<file path="src/rtl/reglist_encoder.sv">
// Register-list encoder: walks a latched 16-bit register mask and issues one
// register number per accepted transfer, in ascending or descending order.
module reglist_encoder (
  input  logic        clk,
  input  logic        reset,
  input  logic        start,
  input  logic        up,
  input  logic [15:0] reglist,
  input  logic        ready,
  output logic        busy,
  output logic        valid,
  output logic [3:0]  regnum,
  output logic [4:0]  index,
  output logic [4:0]  total,
  output logic        last,
  output logic        done
);

  typedef enum logic [1:0] {
    IDLE   = 2'd0,
    ISSUE  = 2'd1,
    FINISH = 2'd2
  } state_t;

  state_t      state_q, state_d;
  logic [15:0] mask_q, mask_d;
  logic        up_q, up_d;
  logic [4:0]  index_q, index_d;
  logic [4:0]  total_q, total_d;

  logic [3:0]  enc;
  logic        one_left;
  logic [4:0]  list_count;

  // Priority encode of the pending mask; loop order picks lowest or highest.
  always_comb begin
    enc = '0;
    if (up_q) begin
      for (int unsigned i = 16; i > 0; i--) begin
        if (mask_q[i-1]) enc = 4'(i - 1);
      end
    end else begin
      for (int unsigned i = 0; i < 16; i++) begin
        if (mask_q[i]) enc = 4'(i);
      end
    end
  end

  always_comb begin
    list_count = '0;
    for (int unsigned i = 0; i < 16; i++) begin
      list_count = list_count + 5'(reglist[i]);
    end
  end

  assign one_left = (mask_q != '0) && ((mask_q & (mask_q - 16'd1)) == '0);

  always_comb begin
    state_d = state_q;
    mask_d  = mask_q;
    up_d    = up_q;
    index_d = index_q;
    total_d = total_q;
    unique case (state_q)
      IDLE: begin
        if (start) begin
          mask_d  = reglist;
          up_d    = up;
          total_d = list_count;
          index_d = '0;
          state_d = (reglist != '0) ? ISSUE : FINISH;
        end
      end
      ISSUE: begin
        if (ready) begin
          mask_d  = mask_q & ~(16'd1 << enc);
          index_d = index_q + 5'd1;
          if (one_left) state_d = FINISH;
        end
      end
      FINISH: state_d = IDLE;
      default: state_d = IDLE;
    endcase
  end

  always_ff @(posedge clk) begin
    if (!reset) begin
      state_q <= IDLE;
      mask_q  <= '0;
      up_q    <= 1'b1;
      index_q <= '0;
      total_q <= '0;
    end else begin
      state_q <= state_d;
      mask_q  <= mask_d;
      up_q    <= up_d;
      index_q <= index_d;
      total_q <= total_d;
    end
  end

  assign busy   = (state_q != IDLE);
  assign valid  = (state_q == ISSUE);
  assign regnum = valid ? enc : '0;
  assign index  = valid ? index_q : '0;
  assign total  = total_q;
  assign last   = valid && one_left;
  assign done   = (state_q == FINISH);

endmodule

</file>
<file path="config.mk">
export PLATFORM = asap7
export DESIGN_NAME = reglist_encoder
export DESIGN_NICKNAME = d
export VERILOG_FILES = /design/src/rtl/reglist_encoder.sv
export SDC_FILE = /design/constraint.sdc
export NUM_CORES = 1
export LEC_CHECK = 0
export ABC_AREA = 0
export BUFFER_PORTS_ARGS = -buffer_cell BUFx2_ASAP7_75t_R
export CORE_MARGIN = 3
export CORE_UTILIZATION = 24
export CORNER = BC
export CTS_CLUSTER_SIZE = 40
export DETAILED_ROUTE_END_ITERATION = 8
export HOLD_SLACK_MARGIN = 10.0
export PLACE_DENSITY = 0.44
export SETUP_SLACK_MARGIN = 2.0
export SLEW_MARGIN = 20
export SYNTH_ARGS = -nofsm -noshare
export SYNTH_HDL_FRONTEND = slang
export SYNTH_SLANG_ARGS = --single-unit
</file>
<file path="constraint.sdc">
# times in ps, capacitances in fF
create_clock -name clk -period 480 [get_ports clk]
set_input_delay 96 -clock clk [delete_from_list [all_inputs] [get_ports clk]]
set_output_delay 96 -clock clk [all_outputs]
set_load 1 [all_outputs]
</file>
==> summary.txt, run 1 <==
Status: complete, no violations
Most frequent cells in the layout: INVx1, BUFx2, DFFHQNx1
Flop pwr share: 0.270
Number of global-route vias before repair: 2677
Logic pwr share: 0.575
Synth cell types: 38
Critical path launch point type: primary input
Kind of critical path: in -> reg
Total track usage: 0.0361
Number of placed I/O pins: 39
Final Hold Fails: 0
Clock Sinks: 29
Max Cap Viol: 0
Max Clock Freq: 2.37 GHz
CP top delay family: adder cells
R2R Path Start: mask_q[5]
WP depth: 14
CTS tree: built
IO buf count: 38
Vias per cell: 7.05
Clock Skew: 1.78 ps
CP dominant cell by count: FAx1
Die area: 339 um^2
Post-DP HPWL: 814 um
Chip Width: 18.4 um
Htree depth: 2
Seq cells post-synth: 29
Layout cell share with drive strength beyond 1: 0.360
DR WL/cell: 2.47 um
GPL Wtd Cong: 0.546
Crit Path Max Fanout: 3
Slew Limit Fails: 0
Switching power: 0.184 mW
Pwr Density: 11000 mW/mm^2
Worst-Skew Late Latency: 40 ps
Tightest Hold Check Type: reg -> reg
Worst path slowest cell: FAx1
Final TNS setup: 0 ps
Gr ovfl total: 0
Primary FF master, synth: DFFHQNx1
Crit Reg-Reg Endpoint: state_q[1]
RSZ-0062 raised after global routing: false
Number of inserted diodes: 0
Sequential-to-total area share from yosys stat: 0.228
Layout Utilization: 0.276
Die height: 18.4 um
Cells after synthesis: 311
Initial cell density of the core: 0.246
Commonest non-fill, non-tap cell in the layout: INVx1
Tcrit/Tclk final: 0.880
Clock Power Share: 0.155
P_leak: 25.4 nW
Ys async rst share: 0
Largest net degree at the start of global routing: 32
Global-route wire length before repair: 1550 um
Cells resized by post-CTS repair: 0
Pre-antenna DRT Iters: 4
Maximum clock path buffer count: 2
Yosys Warn Count: 1
Setup bufs post-CTS: 0
WP data required: 519 ps
WP data arrival: 461 ps
VDD IR-drop max: 2.12 mV
Mapped Area: 37.0 um^2
Sw frac: 0.403
NumNets Final: 368
Critical path, cell by cell: BUFx2 -> INVx1 -> FAx1 -> INVx1 -> FAx1 -> INVx1 -> FAx1 -> INVx1 -> FAx1 -> AND2x2 -> FAx1 -> XOR2x2 -> XNOR2x2 -> OA211x2
Detailed Route Iter0 Violations: 42
Clock transition at the registers of the reported paths: 15 ps
Post-route ant nets: 0
Worst setup path start: reglist[7]
CP bufs+invs: 5
CP Capture Type: register
Endpoints failing setup: 0
Worst path max stage delay: 45 ps
Row cnt: 45
Tmin final: 422 ps
Mean Syn Cell Area: 0.119 um^2
Post-synth net total: 342
R2R depth: 6
Placeable Area: 150 um^2
R2r setup slk: 240 ps
Pint: 0.273 mW
DRC viols: 0
Crit path capture: total[2]
Hold Path Depth: 2
Slew headroom: 0.423
Via count: 3002
Cts-stage hold buffer count: 0
TritonCTS Buffers: 5
Routed WL: 1050 um
Root buf cell: BUFx4
Actual slew at the worst max-slew pin: 185 ps
Area grow syn2layout: 11.9%
cell usage after synthesis, types with 4 or more instances:
library cell	count	area (um^2)
INVx1	39	1.71
DFFHQNx1	29	8.46
NAND2x1	26	2.27
AND2x2	20	1.75
AO21x1	17	1.49
OA211x2	15	1.75
AND3x1	14	1.22
OA21x2	14	1.43
OR3x1	13	1.14
BUFx2	12	0.875
AO32x1	11	1.28
OR4x1	11	1.12
FAx1	10	2.04
NOR2x1	10	0.875
OAI22x1	9	1.31
AND4x1	7	0.714
OR2x2	5	0.437
AO22x1	4	0.525
OAI21x1	4	0.467
area by class of cell:
type                    count  area [um^2]
clock buffers               6        0.744
inverters                  39         1.71
fillers                   731          109
repair buffers             39         2.86
multi-input cells         223         25.0
well taps                  90         2.62
flip-flops and latches     29         8.46
cell families (layout without fill, tap and decap cells):
logic type	Yosys count	in the layout	synth area share
fa+ha+maj	12	12	0.0622
xor+xnor	6	6	0.0260
flops	29	29	0.228
compound gates	87	87	0.279
buf+inv	59	84	0.0957
simple gates	118	118	0.309
routing by layer:
layer  wire, um  global-route usage  vias up
M7            0                   0        -
M6            0                   0        0
M5           42              0.0135        0
M4          116              0.0157       29
M3          492              0.0696      178
M2          403              0.0769     1651
M1            -                   -     1144
state kept, by name (all words and copies together), names as in the netlist:
register and count:
index_q 5, state_q 2, up_q 1, total 5, mask_q 16
stage by stage:
step / cells / total power, mW / hold WS [ps] / cell area, um^2 / setup slack, ps
4_1_cts: 426 / 0.458 / 46.6 / 41.4 / 58.3
6_report: 426 / 0.457 / 46.4 / 41.4 / 57.6
5_1_grt: 426 / 0.472 / 47.2 / 41.4 / 44.5
3_5_place_dp: 420 / 0.389 / 45.8 / 40.7 / 8.58
3_3_place_gp: 420 / 0.389 / 46.0 / 40.7 / 17.7
2_1_floorplan: 311 / 0.355 / 44.0 / 37.0 / 30.8
power groups by stage:
stage | Combinational (mW) | Clock (mW) | Sequential [mW]
after detailed placement | 0.263 | 0 | 0.126
after global routing | 0.273 | 0.0746 | 0.124
after global placement | 0.262 | 0 | 0.126
after floorplan | 0.236 | 0 | 0.119
after CTS | 0.263 | 0.0717 | 0.123
final | 0.263 | 0.0710 | 0.123
worst min-delay path by stage:
| stage | startpoint | end | slack [ps] |
|---|---|---|---|
| after floorplan | total[3] | total[3] | 44 |
| after global placement | total[3] | total[3] | 46 |
| after detailed placement | total[3] | total[3] | 46 |
| after CTS | total[3] | total[3] | 47 |
| after global routing | total[3] | total[3] | 47 |
| final | total[3] | total[3] | 46 |
worst reg2reg max path, stage delays in order (launching register included):
cell and delay (ps):
DFFHQNx1 63, AND4x2 42, AND5x2 32, OA22x2 18, AND5x2 32, AO31x2 21
AND4x2 27
Note: power is estimated with default switching activity, not from simulation.
==> run 2, diff against run 1 <==
Settings changed: REMOVE_ABC_BUFFERS from default to 1.
==> run 2 against run 1 <==
Wire length is 1.1% lower. Clock-buffer cell count is 1 higher. Cell count is 0.47% higher. Critical path depth stayed put. Combinational power hardly changed. Clock skew is 0.44 ps higher. Non-clock buffer count stayed put. Fmax is 0.69% higher. Global-route usage hardly changed. Critical path type unchanged. Largest cell class unchanged. Largest power group unchanged. Highest routed layer unchanged.
==> summary.txt, run 2 (same netlist as run 1, synthesis figures left out) <==
Status: complete, no violations
VDD IR-drop max: 2.87 mV (+35%)
Max FFs per register: 16 (unchanged)
Slew headroom: 0.371 (-0.0525)
Tmin final: 420 ps (-2.89 ps)
IO buf count: 38 (unchanged)
M3 wire length: 454 um (-7.7%)
GPL Wtd Cong: 0.519 (-5.0%)
Slew Limit Fails: 0 (unchanged)
Critical path launch point type: primary input
Post-DP HPWL: 799 um (-1.9%)
Die height: 18.4 um (unchanged)
PnR Total Power: 0.481 mW (+5.3%)
Detailed Route Iter0 Violations: 97 (+130%)
Layout cell share with drive strength beyond 1: 0.364 (+0.00379)
Endpoints failing setup: 0 (unchanged)
Via count: 3043 (+1.4%)
Gr ovfl total: 0 (unchanged)
Initial cell density of the core: 0.246 (unchanged)
Kind of critical path: in -> reg
CP bufs+invs: 5 (unchanged)
CP dominant cell by count: FAx1
Worst path max stage delay: 47 ps (+3 ps)
Tightest Hold Check Type: reg -> reg
Critical path, cell by cell: BUFx2 -> INVx1 -> FAx1 -> INVx1 -> FAx1 -> INVx1 -> FAx1 -> INVx1 -> FAx1 -> AND2x2 -> FAx1 -> XOR2x2 -> XNOR2x2 -> OA211x2
Final Hold Fails: 0 (unchanged)
Clock Skew: 2.22 ps (+0.440 ps)
Chip Width: 18.4 um (unchanged)
Multi-input gate area: 25.0 um^2 (unchanged)
Largest net degree at the start of global routing: 32 (unchanged)
Setup bufs post-CTS: 0 (unchanged)
Worst-Skew Late Latency: 42 ps (about the same)
Tcrit/Tclk final: 0.874 (-0.00602)
Final worst setup slack: 60.5 ps (+2.89 ps)
M2 wire length: 443 um (+9.9%)
Maximum clock path buffer count: 2 (unchanged)
Htree depth: 2 (unchanged)
Crit Path Max Fanout: 3 (unchanged)
WP data required: 521 ps (+2 ps)
Max Clock Freq: 2.38 GHz (+0.69%)
Root buf cell: BUFx4
Row cnt: 45 (unchanged)
Max Cap Viol: 0 (unchanged)
Finished Layout Cells: 428 (+0.47%)
M4 wire length: 104 um (-10%)
Final TNS setup: 0 ps (unchanged)
Pre-antenna DRT Iters: 4 (unchanged)
CP Capture Type: register
RSZ-0062 raised after global routing: false
Worst path slowest cell: FAx1
Routed WL: 1040 um (-1.1%)
Post-route ant nets: 0 (unchanged)
Vias per cell: 7.11 (+0.89%)
Uppermost layer routed: M5
Number of placed I/O pins: 39 (unchanged)
TritonCTS Buffers: 5 (unchanged)
WHS: 46.2 ps (-0.119 ps)
DRC viols: 0 (unchanged)
Clock Sinks: 29 (unchanged)
Most frequent cells in the layout: INVx1, BUFx2, DFFHQNx1
Top reg by flops: mask_q
NumNets Final: 368 (unchanged)
Number of global-route vias before repair: 2722 (+1.7%)
DR WL/cell: 2.43 um (-1.6%)
Cells resized by post-CTS repair: 0 (unchanged)
Global-route wire length before repair: 1560 um (+0.58%)
Storage cell area: 8.46 um^2 (unchanged)
Area grow syn2layout: 12.9%
Post-Place Worst Slack: 7.64 ps (-0.940 ps)
Actual slew at the worst max-slew pin: 201 ps (+16.8 ps)
CP top delay family: adder cells
P_leak: 25.8 nW (+1.4%)
Dpl cells: 420 (unchanged)
WP data arrival: 460 ps (about the same)
Total track usage: 0.0362 (+0.000138)
Clock transition at the registers of the reported paths: 17 ps (+2 ps)
Filler cell count: 723 (-1.1%)
Pwr Density: 11500 mW/mm^2 (+4.3%)
Number of inserted diodes: 0 (unchanged)
Commonest non-fill, non-tap cell in the layout: INVx1
Die area: 339 um^2 (unchanged)
CTS tree: built
Placeable Area: 150 um^2 (unchanged)
Cts-stage hold buffer count: 0 (unchanged)
-- run 2: cell types whose count changed in the layout (fill, tap and decap cells not counted) --
cell / delta
BUFx12: -1
INVx3: +1
BUFx24: +1
BUFx4f: +1
-- run 2: final timing paths --
check,startpoint,slack (ps),cells past startpoint,end
worst min register to register,total[3],46,2,total[3]
worst max-delay path,reglist[7],60,14,total[2]
worst min-delay path,total[3],46,2,total[3]
worst max register to register,state_q[1],243,4,mask_q[2]
-- run 2: cell type report --
cell class / count / area share
Tap cell: 90 / 0.0628
Inverter: 39 / 0.0408
Clock buffer: 7 / 0.0255
Sequential cell: 29 / 0.202
Clock inverter: 1 / 0.00174
Multi-Input combinational cell: 223 / 0.599
Timing Repair Buffer: 39 / 0.0683
-- run 2: stage by stage --
stage / util / instance area [um^2]
after floorplan: - / 35.2
after CTS: 0.278 / 41.8
final: 0.278 / 41.8
after detailed placement: 0.271 / 40.7
after global routing: 0.278 / 41.8
after global placement: 0.271 / 40.7
-- run 2: metal layers --
layer	track usage	up-vias
M4	0.0146	20
M1	-	1144
M2	0.0872	1706
M7	0	-
M6	0	0
M5	0.0125	0
M3	0.0629	173
-- run 2: report_power, final --
| group | switching (mW) | internal [mW] | total, mW |
|---|---|---|---|
| Sequential | 0.0158 | 0.107 | 0.123 |
| Clock | 0.0382 | 0.0586 | 0.0968 |
| Combinational | 0.135 | 0.127 | 0.262 |
-- run 2: worst register-to-register path, stage delays in order (launching register included) --
cell and delay [ps]:
DFFHQNx1 56, AND3x1 92, AND2x2 52, AO21x1 12, AO32x1 18
==> run 3, diff against run 2 <==
Settings changed: RECOVER_POWER from default to 50.
==> run 3 against run 2 <==
Clock power fell by 0.4%. Sequential share of layout area hardly changed. Final area about the same. Global-route usage unchanged. First-iteration DRC count rose by 2.1%. Worst setup slack worse by 0.54 ps. Combinational power about the same. Sequential power about the same. Clock skew decreased by 0.14 ps. Non-clock buffer count stayed put. Utilization about the same. Wire length is the same. Critical endpoint unchanged.
==> summary.txt, run 3 (same netlist as run 1, synthesis figures left out) <==
Status: complete, no violations
RSZ-0062 raised after global routing: false
Kind of critical path: in -> reg
WP data required: 521 ps (about the same)
Area grow syn2layout: 12.9% (about the same)
Row cnt: 45 (unchanged)
CP top delay family: adder cells
Worst path slowest cell: FAx1
Max Cap Viol: 0 (unchanged)
CP dominant cell by count: FAx1
Tmin final: 420 ps (+0.543 ps)
Clock Skew: 2.08 ps (-0.138 ps)
CP bufs+invs: 5 (unchanged)
Number of placed I/O pins: 39 (unchanged)
TritonCTS Buffers: 5 (unchanged)
Cts-stage hold buffer count: 0 (unchanged)
M3 wire length: 455 um (+0.22%)
Largest net degree at the start of global routing: 32 (unchanged)
VDD IR-drop max: 2.87 mV (-0.14%)
Maximum clock path buffer count: 2 (unchanged)
M2 wire length: 446 um (+0.68%)
Top reg by flops: mask_q
Pint: 0.292 mW (about the same)
NumNets Final: 368 (unchanged)
Htree depth: 2 (unchanged)
CTS tree: built
GPL Wtd Cong: 0.519 (unchanged)
Slew Limit Fails: 0 (unchanged)
Logic pwr share: 0.545 (about the same)
Slew headroom: 0.375 (+0.00380)
DRC viols: 0 (unchanged)
Gr ovfl total: 0 (unchanged)
Final TNS setup: 0 ps (unchanged)
Switching power: 0.188 mW (-0.20%)
Critical path launch point type: primary input
R2r setup slk: 243 ps (about the same)
Die height: 18.4 um (unchanged)
Global-route wire length before repair: 1560 um (unchanged)
Routed WL: 1040 um (unchanged)
Clock Power Share: 0.200 (about the same)
Die area: 339 um^2 (unchanged)
Endpoints failing setup: 0 (unchanged)
Setup bufs post-CTS: 0 (unchanged)
Cells resized by post-CTS repair: 0 (unchanged)
Clock Sinks: 29 (unchanged)
Max FFs per register: 16 (unchanged)
Post-route ant nets: 0 (unchanged)
Max Clock Freq: 2.38 GHz (-0.13%)
P_leak: 25.7 nW (-0.14%)
Crit Path Max Fanout: 3 (unchanged)
Clock transition at the registers of the reported paths: 17 ps (about the same)
Worst path max stage delay: 46 ps (-2 ps)
Critical path, cell by cell: BUFx2 -> INVx1 -> FAx1 -> INVx1 -> FAx1 -> INVx1 -> FAx1 -> INVx1 -> FAx1 -> AND2x2 -> FAx1 -> XOR2x2 -> XNOR2x2 -> OA211x2
Root buf cell: BUFx4
WP data arrival: 461 ps (about the same)
Initial cell density of the core: 0.246 (unchanged)
Final Cell Area: 41.8 um^2 (about the same)
Actual slew at the worst max-slew pin: 200 ps (-1.22 ps)
Tightest Hold Check Type: reg -> reg
Sw frac: 0.392 (about the same)
Most frequent cells in the layout: INVx1, BUFx2, DFFHQNx1
Post-DP HPWL: 799 um (unchanged)
Worst-Skew Late Latency: 42 ps (about the same)
Commonest non-fill, non-tap cell in the layout: INVx1
Pre-antenna DRT Iters: 4 (unchanged)
Vias per cell: 7.04 (-0.95%)
Pwr Density: 11500 mW/mm^2 (-0.10%)
DP Area: 40.7 um^2 (unchanged)
Layout Utilization: 0.278 (about the same)
Detailed Route Iter0 Violations: 99 (+2.1%)
Number of inserted diodes: 0 (unchanged)
CP Capture Type: register
M4 wire length: 99 um (-4.8%)
Flop pwr share: 0.255 (about the same)
Layout cell share with drive strength beyond 1: 0.361 (-0.00296)
Number of global-route vias before repair: 2722 (unchanged)
IO buf count: 38 (unchanged)
Filler cell count: 724 (+0.14%)
Tcrit/Tclk final: 0.875 (+0.00113)
Chip Width: 18.4 um (unchanged)
Post-Place Worst Slack: 7.64 ps (unchanged)
DR WL/cell: 2.43 um (unchanged)
Placeable Area: 150 um^2 (unchanged)
Total track usage: 0.0362 (unchanged)
Final worst setup slack: 59.9 ps (-0.543 ps)
Via count: 3014 (-0.95%)
Final Hold Fails: 0 (unchanged)
## run 3: cell count changes in the layout (fill, tap and decap cells not counted)
cell,previous run,this run
AND4x1,7,8
AND4x2,3,2
## run 3: power groups by stage
stage / logic (mW) / clock network, mW / registers, mW
after floorplan: 0.219 / 0 / 0.123
after global placement: 0.261 / 0 / 0.126
after detailed placement: 0.262 / 0 / 0.126
after CTS: 0.263 / 0.0983 / 0.123
after global routing: 0.273 / 0.101 / 0.124
final: 0.262 / 0.0964 / 0.123
## run 3: per-layer routing
metal | vias to the layer above | share of wire | GRT usage
M1 | 1144 | - | -
M2 | 1689 | 0.43 | 0.0872
M3 | 161 | 0.44 | 0.0629
M4 | 20 | 0.095 | 0.0146
M5 | 0 | 0.038 | 0.0125
M6 | 0 | 0 | 0
M7 | - | 0 | 0
## run 3: final cells by class
class / count / area (um^2) / area share
Timing Repair Buffer: 39 / 2.86 / 0.0684
Sequential cell: 29 / 8.46 / 0.202
Multi-Input combinational cell: 223 / 25.0 / 0.599
Clock buffer: 7 / 1.06 / 0.0255
Clock inverter: 1 / 0.0729 / 0.00174
Inverter: 39 / 1.71 / 0.0408
Tap cell: 90 / 2.62 / 0.0628
## run 3: final timing paths
| path | start | endpoint | cells after the start |
|---|---|---|---|
| worst min register to register | total[3] | total[3] | 2 |
| worst max-delay path | reglist[7] | total[2] | 14 |
| worst min-delay path | total[3] | total[3] | 2 |
| worst max register to register | state_q[1] | index_q[4] | 6 |
## run 3: through the flow
step	hold slack, ps	power [mW]	std cells
2_1_floorplan	44.1	0.341	291
3_3_place_gp	45.8	0.387	420
3_5_place_dp	46.0	0.388	420
4_1_cts	46.4	0.484	428
5_1_grt	48.4	0.498	428
6_report	46.2	0.481	428
## run 3: worst register-to-register path, stage delays in order (launching register included)
cell      delay (ps)
DFFHQNx1          56
INVx1             13
OR3x1             45
AND2x2            32
OR5x1             38
XOR2x2            27
AND3x1            18
